$ cat config.mk
export PLATFORM = asap7
export DESIGN_NAME = cfg_frame_serializer
export DESIGN_NICKNAME = d
export VERILOG_FILES = /design/src/rtl/cfg_frame_serializer.sv
export SDC_FILE = /design/constraint.sdc
export NUM_CORES = 1
export LEC_CHECK = 0
export BUFFER_PORTS_ARGS = -buffer_cell BUFx2_ASAP7_75t_R
export CAP_MARGIN = 30
export CORE_ASPECT_RATIO = 1.75
export CORE_UTILIZATION = 40
export CORNER = WC
export DETAILED_ROUTE_END_ITERATION = 6
export GPL_TIMING_DRIVEN = 0
export HOLD_SLACK_MARGIN = 15.0
export PLACE_DENSITY_LB_ADDON = 0.08
export SLEW_MARGIN = 10
export SYNTH_ARGS = -nofsm -noshare
export SYNTH_HDL_FRONTEND = slang
export SYNTH_SLANG_ARGS = --single-unit
$ cat constraint.sdc
# times in ps, capacitances in fF
create_clock -name CLK -period 1340 [get_ports CLK]
set_clock_uncertainty 20 [all_clocks]
set_input_delay 201 -clock CLK [delete_from_list [all_inputs] [get_ports CLK]]
set_output_delay 201 -clock CLK [all_outputs]
set_load 0.5 [all_outputs]
$ cat src/rtl/cfg_frame_serializer.sv
// cfg_frame_serializer
//   Takes one configuration frame in parallel through a valid/ready handshake.
//   Shifts it out on SEL/MOSI with a per-bit SHIFT_EN strobe, then pulses
//   LATCH_STB so the downstream static+dynamic chain transfers data to its latches.
//   Optional macro CFG_READBACK_CHECK_EN: SDO is captured on every SHIFT_EN and
//   compared against the previously completed frame. The result is RDBK_ERR,
//   which is valid together with DONE.
//   Without the macro, RDBK_ERR is tied low and SDO is ignored.
module cfg_frame_serializer #(
  parameter int SIZESRSTAT = 88,
  parameter int SIZESRDYN  = 16,
  parameter int FRAME_LEN  = SIZESRSTAT + SIZESRDYN,
  parameter int CLKDIV     = 4,   // CLK cycles per serial bit, must be >= 2
  parameter int LSB_FIRST  = 0    // 0: LOAD_DATA[FRAME_LEN-1] goes first
) (
  input  logic                 CLK,
  input  logic                 RST,
  input  logic                 LOAD_VALID,
  output logic                 LOAD_READY,
  input  logic [FRAME_LEN-1:0] LOAD_DATA,
  input  logic                 ABORT,
  output logic                 SEL,
  output logic                 MOSI,
  output logic                 SHIFT_EN,
  output logic                 LATCH_STB,
  output logic                 BUSY,
  output logic                 DONE,
  output logic                 ABORTED,
  input  logic                 SDO,
  output logic                 RDBK_ERR
);

  localparam int DW = $clog2(CLKDIV);
  localparam int BW = $clog2(FRAME_LEN + 1);
  localparam logic [DW-1:0] DIV_LAST = DW'(CLKDIV - 1);
  localparam logic [BW-1:0] BIT_LAST = BW'(FRAME_LEN - 1);

  typedef enum logic [2:0] {
    ST_IDLE,
    ST_SETUP,
    ST_SHIFT,
    ST_LATCH,
    ST_DONE
  } state_t;

  state_t                 state_q, state_d;
  logic [DW-1:0]          div_q, div_d;
  logic [BW-1:0]          bit_q, bit_d;
  logic [FRAME_LEN-1:0]   frame_q, frame_d;
  logic                   abort_take;

  logic ready_q, ready_d;
  logic sel_q, sel_d;
  logic mosi_q, mosi_d;
  logic shift_q, shift_d;
  logic latch_q, latch_d;
  logic busy_q, busy_d;
  logic done_q, done_d;
  logic aborted_q, aborted_d;

  // Map the transmit sequence number of a bit to its position in the frame.
  function automatic logic [BW-1:0] bit_pos(input logic [BW-1:0] b);
    if (LSB_FIRST != 0) return b;
    return BIT_LAST - b;
  endfunction

  // Next-state logic: frame sequencing, divider, and bit counter.
  always_comb begin
    state_d    = state_q;
    div_d      = div_q;
    bit_d      = bit_q;
    frame_d    = frame_q;
    abort_take = 1'b0;
    case (state_q)
      ST_IDLE: begin
        // LOAD_READY is high exactly in IDLE, so VALID alone completes the handshake.
        // An ABORT arriving in the same cycle has no effect here.
        if (LOAD_VALID) begin
          frame_d = LOAD_DATA;
          div_d   = '0;
          bit_d   = '0;
          state_d = ST_SETUP;
        end
      end
      ST_SETUP: begin
        if (ABORT) begin
          abort_take = 1'b1;
          div_d      = '0;
          bit_d      = '0;
          state_d    = ST_IDLE;
        end else if (div_q == DIV_LAST) begin
          div_d   = '0;
          bit_d   = '0;
          state_d = ST_SHIFT;
        end else begin
          div_d = div_q + 1'b1;
        end
      end
      ST_SHIFT: begin
        if (ABORT) begin
          abort_take = 1'b1;
          div_d      = '0;
          bit_d      = '0;
          state_d    = ST_IDLE;
        end else if (div_q == DIV_LAST) begin
          // This cycle carries SHIFT_EN; MOSI moves to the next bit afterwards.
          div_d = '0;
          if (bit_q == BIT_LAST) begin
            state_d = ST_LATCH;
          end else begin
            bit_d = bit_q + 1'b1;
          end
        end else begin
          div_d = div_q + 1'b1;
        end
      end
      ST_LATCH: state_d = ST_IDLE == ST_IDLE ? ST_DONE : ST_DONE;
      ST_DONE:  state_d = ST_IDLE;
      default:  state_d = ST_IDLE;
    endcase
  end

  // Output decode from the next state, so every output comes straight from a flop.
  always_comb begin
    ready_d   = (state_d == ST_IDLE);
    busy_d    = (state_d != ST_IDLE);
    sel_d     = (state_d == ST_SETUP) || (state_d == ST_SHIFT);
    shift_d   = (state_d == ST_SHIFT) && (div_d == DIV_LAST);
    latch_d   = (state_d == ST_LATCH);
    done_d    = (state_d == ST_DONE);
    aborted_d = abort_take;
    mosi_d    = 1'b0;
    if (sel_d) begin
      mosi_d = frame_d[bit_pos(bit_d)];
    end
  end

  // State, counter, frame, and registered output flops.
  always_ff @(posedge CLK or posedge RST) begin
    if (RST) begin
      state_q   <= ST_IDLE;
      div_q     <= '0;
      bit_q     <= '0;
      frame_q   <= '0;
      ready_q   <= 1'b1;
      sel_q     <= 1'b0;
      mosi_q    <= 1'b0;
      shift_q   <= 1'b0;
      latch_q   <= 1'b0;
      busy_q    <= 1'b0;
      done_q    <= 1'b0;
      aborted_q <= 1'b0;
    end else begin
      state_q   <= state_d;
      div_q     <= div_d;
      bit_q     <= bit_d;
      frame_q   <= frame_d;
      ready_q   <= ready_d;
      sel_q     <= sel_d;
      mosi_q    <= mosi_d;
      shift_q   <= shift_d;
      latch_q   <= latch_d;
      busy_q    <= busy_d;
      done_q    <= done_d;
      aborted_q <= aborted_d;
    end
  end

  assign LOAD_READY = ready_q;
  assign SEL        = sel_q;
  assign MOSI       = mosi_q;
  assign SHIFT_EN   = shift_q;
  assign LATCH_STB  = latch_q;
  assign BUSY       = busy_q;
  assign DONE       = done_q;
  assign ABORTED    = aborted_q;

`ifdef CFG_READBACK_CHECK_EN
  // The downstream chain returns the frame it held before this one.
  // The shadow copy therefore holds the last fully completed frame.
  // It starts at zero, matching the downstream reset contents.
  logic [FRAME_LEN-1:0] shadow_q;
  logic [FRAME_LEN-1:0] capture_q;
  logic                 rdbk_q;

  // Capture SDO in transmit order, keep the shadow copy, and register the compare in DONE.
  always_ff @(posedge CLK or posedge RST) begin
    if (RST) begin
      shadow_q  <= '0;
      capture_q <= '0;
      rdbk_q    <= 1'b0;
    end else begin
      if (shift_q) begin
        capture_q[bit_pos(bit_q)] <= SDO;
      end
      if (state_q == ST_DONE) begin
        shadow_q <= frame_q;
      end
      rdbk_q <= (state_d == ST_DONE) && (capture_q != shadow_q);
    end
  end

  assign RDBK_ERR = rdbk_q;
`else
  logic unused_sdo;
  assign unused_sdo = SDO;
  assign RDBK_ERR   = 1'b0;
`endif

endmodule

==> impl_metrics.yaml, run 1 <==
synthesis:
  netlist_top_cells_area: "DFFASRHQNx1 49%, NOR2x1 12%, AO21x1 9.9%, OA21x2 4.9%, BUFx2 3.6%"
  syn_area_per_cell_um2: 0.144
  synthCells: 662
  yosysTopAreaCellShare: 0.488
  synth_area_um2: 95.5
  yosysUniqueCellTypes: 40
  synth_seq_cells: 123
  synth_ff_type: "DFFASRHQNx1"
  yosysWarnings: 1
  ys_seq_area_frac: 0.488
  yosys.area.top_type: "DFFASRHQNx1"
  async_reset_ff_frac: 1.00
layout:
  filler_cell_count: 1276
  area.sequential_um2: 46.6
  multiInputGateArea_um2: 41.5
  diodes: 0
  layout_commonest_cell: "BUFx2"
  final_nets: 1031
  final_layout_size_suffix_gt1_frac: 0.365
  stdcell_area_um2: 121
  final_cell_mix: "164 x BUFx2, 126 x NOR2x1, 123 x DFFASRHQNx1, 123 x TIEHIx1, 108 x AO21x1"
  syn_to_final_growth_pct: 26.2
route:
  wl_m2_um: 845
  wl_um: 2480
  drt-wirelength-per-cell_um: 2.29
  first_iter_violations: 167
  firstDrtPassIters: 4
  viasPerCell: 6.52
  ant_nets: 0
  dr_total_vias: 7075
  wl_m3_um: 1340
  post-route-drc-count: 0
  dr_wl_m4_um: 193
grt:
  grt_max_degree: 36
  gr-usage-m4: 0.0254
  grt_use_m2: 0.202
  grt_pass1_vias: 6865
  use_m3: 0.222
  globalRouteOverflowTotal: 0
  grt_pass1_wl_um: 3790
  top_usage_layer: "M3"
  track_usage: 0.100
clock_tree:
  cts_resized: 0
  post-cts-setup-buffers: 0
  cts_made_buffers: 17
  clk_path_buf_depth: 2
  ctsHoldBuffers: 0
  cts-root-buf: "BUFx4"
  clk_latency_ps: 125
  clock_sinks: 123
  clkSlewWorstSetupHoldPaths_ps: 22
  cts_tree: "built"
  cts-htree-levels: 4
floorplanning:
  die_area_um2: 307
  ioPinCount: 118
  core_um2: 235
  die_y_um: 22.4
  initial_core_util: 0.406
  die_width_um: 13.7
  num_rows: 75
timing:
  fmax_mhz: 1280
  fin_crit_ps: 782
  rsz0062_at_grt: "no"
  final.setup.tns_ps: 0
  timing.hold.ws_ps: 62.0
  fin_crit_sh: 0.584
  setup_viol: 0
  drv_slew: 0
  slew_headroom: 0.666
  hold_viol: 0
  tightestPinTransition_ps: 107
worst_setup_path:
  crit_type: "flip-flop to flip-flop"
  crit_chain: "OR3x1 > OR5x1 > AO221x1 > AO21x2 > INVx2 > BUFx6f > BUFx12f > NOR2x1 > OA33x2 > AO21x1 > NAND2x1 > AO221x1 > AND4x2"
  start_kind: "flip-flop"
  cpLargestDelayFamily: "compound AO/OA/AOI/OAI gates"
  rrSetupSlack_ps: 558
  slowest_stage: "DFFASRHQNx1"
  crit_top_cell: "AO221x1"
  critPathMaxFanout: 10
  cp-end-kind: "flip-flop"
  cp.arrival_ps: 853
  cp.required_ps: 1411
  crit_buf_inv: 3
  slowest_delay_ps: 124
pwr:
  power_density_nw_per_um2: 3150
  p_total_w: 0.000379
  vdd_drop_max_mv: 0.949
  leakagePower_nw: 1230
hold_path:
  worst_hold_path_type: "primary input to async pin"
place:
  io_buffers: 115
  placed_cell_area_um2: 115
  gp_congestion: 0.600
  dpl.hpwl_um: 1930
status:
  status: "complete, no violations"
flow_run:
  maxCapViolCount: 0
## power breakdown
| part | switching [W] | internal, W | leakage (nW) | total, W |
|---|---|---|---|---|
| combinational | 0.0000668 | 0.0000679 | 844 | 0.000135 |
| clock | 0.0000333 | 0.0000639 | 110 | 0.0000973 |
| sequential | 0.0000155 | 0.000131 | 280 | 0.000146 |
## per-stage QoR
step / worst slack, ps / util / instances
floorplan: 371 / - / 784
global placement: 141 / 0.483 / 1049
detailed placement: 507 / 0.489 / 1053
CTS: 561 / 0.513 / 1085
global route: 541 / 0.513 / 1085
finish: 558 / 0.513 / 1085
## synth_stat cells (all sizes together), types with 2 or more instances
library cell  instances
OR4                   7
OR5                   4
DFFASRHQN           123
AND3                 10
XOR2                  2
NOR2                126
AND2                 13
AO32                  5
AO221                11
AO21                109
OA33                  4
BUF                  68
OAI21                 5
OA211                18
OA21                 46
INV                  34
AND4                  3
AO22                  2
NAND2                19
OR2                  32
OR3                  12
## final timing paths
path	depth (start not counted)	start	to
min in group CLK	2	frame_q[69]$_DFF_PP0_	frame_q[69]$_DFF_PP0_
worst max register to register	13	bit_q[0]$_DFF_PP0_	MOSI$_DFF_PP0_
worst min-delay path	2	RST	frame_q[10]$_DFF_PP0_
max in group asynchronous	5	RST	frame_q[67]$_DFF_PP0_
worst max-delay path	13	bit_q[0]$_DFF_PP0_	MOSI$_DFF_PP0_
worst min register to register	2	frame_q[69]$_DFF_PP0_	frame_q[69]$_DFF_PP0_
## state kept, by name, indices dropped and copies added (netlist names)
signal / cells
DONE: 1
bit_q: 7
frame_q: 104
ABORTED: 1
BUSY: 1
div_q: 2
MOSI: 1
SEL: 1
LOAD_READY: 1
state_q: 2
SHIFT_EN: 1
LATCH_STB: 1
## layout make-up
type	count	area share
clock buffer	29	0.0444
timing repair buffer	119	0.0802
buffer	68	0.0478
clock inverter	3	0.00181
tap	150	0.0363
sequential	123	0.387
multi-input combinational	435	0.344
tie	124	0.0450
inverter	34	0.0136
## routing by layer
layer	vias up	part of all wire
M5	2	0.041
M6	0	0
M3	406	0.54
M1	2618	-
M2	3968	0.34
M7	-	0
M4	81	0.078
## logic make-up after synthesis
family,after synthesis,share of synthesized area
xor+xnor,3,0.00504
simple gates,229,0.215
compound gates,203,0.214
flops,123,0.488
other cells,2,0.000916
buf+inv,102,0.0769
Note: power is estimated with default switching activity, not from simulation.
==> inputs of run 2 (changes only) <==
Clock period 1340 ps to 675 ps, I/O delays scaled along.
==> run 2 against run 1 <==
  * Total power up 100%
  * Global-route usage up 0.58 points
  * Flip-flop and latch count unchanged
  * Via count up 10%
  * Largest cell class unchanged
  * Count of clock-buffer cells in the layout down 2
  * Sequential share of layout area down 4.2 points
  * Utilization up 6.2 points
  * Hold slack worse by 37 ps
  * Combinational power up 110%
  * Worst setup slack worse by 600 ps
  * The flow now finishes with violations (negative setup slack)
  * Fmax up 8.8%
  * First-iteration DRC count down 32%
==> impl_metrics.yaml, run 2 (synthesized netlist as in run 1, its figures left out) <==
status:
  status: "finished, violations left"
  violations: "negative setup slack"
timing:
  rsz0062_at_grt: "yes"
  fin_crit_ps: 719
  setup_ws_ps: -43.7
  drv_slew: 0
  timing.hold.ws_ps: 25.3
  final.setup.tns_ps: -43.7
  slew_headroom: 0.635
  fin_crit_sh: 1.06
  fmax_mhz: 1390
  tightestPinTransition_ps: 117
  setup_viol: 1
  hold_viol: 0
worst_setup_path:
  cpLargestDelayFamily: "compound AO/OA/AOI/OAI gates"
  cp.required_ps: 746
  crit_chain: "OR3x1 > OR5x1 > AO221x1 > AO21x2 > INVx2 > BUFx6f > BUFx12f > NOR2x1 > OA33x2 > AO21x1 > NAND2x1 > AO221x1 > AND4x2"
  cp-end-kind: "flip-flop"
  path_depth: 13
  endpoint: "MOSI$_DFF_PP0_"
  critPathMaxFanout: 8
  crit_buf_inv: 3
  start_kind: "flip-flop"
  slowest_stage: "DFFASRHQNx1"
  crit_path_start: "bit_q[0]$_DFF_PP0_"
  rrSetupSlack_ps: -44
  cp.arrival_ps: 790
  crit_type: "flip-flop to flip-flop"
  crit_top_cell: "AO221x1"
  r2r_end: "MOSI$_DFF_PP0_"
  reg2reg_depth: 13
  slowest_delay_ps: 106
  rr_startpoint: "bit_q[0]$_DFF_PP0_"
floorplanning:
  die_y_um: 22.4
  core_um2: 235
  initial_core_util: 0.406
  num_rows: 75
  ioPinCount: 118
  die_area_um2: 307
  die_width_um: 13.7
route:
  post-route-drc-count: 0
  dr_total_vias: 7806
  drt-wirelength-per-cell_um: 2.04
  ant_nets: 0
  firstDrtPassIters: 4
  viasPerCell: 6.09
  wl_um: 2620
  first_iter_violations: 113
layout:
  filler_cell_count: 1261
  final_cell_mix: "354 x BUFx2, 124 x NOR2x1, 123 x DFFASRHQNx1, 123 x TIEHIx1, 108 x AO21x1"
  final_cells: 1282
  final_nets: 1229
  final_layout_size_suffix_gt1_frac: 0.478
  top_register: "frame_q"
  diodes: 0
  largest_reg_flops: 104
  reg_top3: "frame_q x104, bit_q x7"
  syn_to_final_growth_pct: 41.4
  layout_commonest_cell: "BUFx2"
  stdcell_area_um2: 135
clock_tree:
  cts-htree-levels: 4
  cts-root-buf: "BUFx4"
  clock_sinks: 123
  clk_path_buf_depth: 2
  clk_latency_ps: 125
  cts_made_buffers: 17
  cts_tree: "built"
  clkSlewWorstSetupHoldPaths_ps: 22
pwr:
  vdd_drop_max_mv: 1.79
  leakagePower_nw: 1440
  power_density_nw_per_um2: 5690
hold_path:
  worst_hold_path_type: "primary input to flip-flop"
  hold_depth: 3
grt:
  globalRouteOverflowTotal: 0
  grt_pass1_vias: 7829
  grt_max_degree: 49
  track_usage: 0.106
  grt_pass1_wl_um: 4060
flow_run:
  maxCapViolCount: 0
place:
  io_buffers: 115
  placed_cell_area_um2: 114
  gp_congestion: 0.565
  dpl.hpwl_um: 1960
  placed_cells: 1051
[run 2: area by class of cell]
cell class                      instances  area [um^2]  area share
Clock inverter                          4        0.292     0.00216
Clock buffer                           27         5.07      0.0376
Inverter                               34         1.68      0.0124
Tap cell                              150         4.37      0.0324
Sequential cell                       123         46.6       0.345
Timing Repair Buffer                  317         23.8       0.176
Buffer                                 68         6.15      0.0456
Tie cell                              124         5.42      0.0402
Multi-Input combinational cell        435         41.6       0.308
[run 2: worst min path at each step]
stage / startpoint / end / slack (ps)
2_1_floorplan: frame_q[95]$_DFF_PP0_ / frame_q[95]$_DFF_PP0_ / 76
3_3_place_gp: frame_q[69]$_DFF_PP0_ / frame_q[69]$_DFF_PP0_ / 81
3_5_place_dp: frame_q[69]$_DFF_PP0_ / frame_q[69]$_DFF_PP0_ / 80
4_1_cts: LOAD_DATA[59] / frame_q[59]$_DFF_PP0_ / 15
5_1_grt: LOAD_DATA[93] / frame_q[93]$_DFF_PP0_ / 16
6_report: LOAD_DATA[93] / frame_q[93]$_DFF_PP0_ / 25
[run 2: power by group]
group | internal (W) | leakage [nW] | total [W] | switching (W)
clock | 0.000121 | 106 | 0.000188 | 0.0000668
combinational | 0.000149 | 1060 | 0.000290 | 0.000140
sequential | 0.000259 | 280 | 0.000290 | 0.0000306
total | 0.000530 | 1440 | 0.000768 | 0.000237
[run 2: worst reg2reg max path: stages (launching register included)]
cell and delay (ps):
DFFASRHQNx1 106, OR3x1 58, OR5x1 76, AO221x1 60
AO21x2 55, INVx2 19, BUFx6f 31, BUFx12f 30
NOR2x1 19, OA33x2 57, AO21x1 36, NAND2x1 22
AO221x1 45, AND4x2 51
[run 2: through the flow]
step / setup WS, ps / utilization / power [W]
2_1_floorplan: -20.2 / - / 0.000511
3_3_place_gp: -85.0 / 0.483 / 0.000556
3_5_place_dp: -88.0 / 0.487 / 0.000560
4_1_cts: -51.4 / 0.563 / 0.000766
5_1_grt: -55.2 / 0.574 / 0.000793
6_report: -43.7 / 0.574 / 0.000768
[run 2: timing repair]
item                       CTS  global route
setup buffers               15             4
setup endpoints to repair    1             1
hold endpoints to repair   143            27
resized for setup            7            11
pin swaps                   13             8
hold buffers               154            27
[run 2: metal layers]
metal / vias to the layer above / wire length (um) / GRT usage
M1: 3013 / - / -
M2: 4316 / 907 / 0.206
M3: 406 / 1480 / 0.248
M4: 71 / 162 / 0.0308
M5: 0 / 73 / 0.0274
M6: 0 / 0 / 0
M7: - / 0 / 0
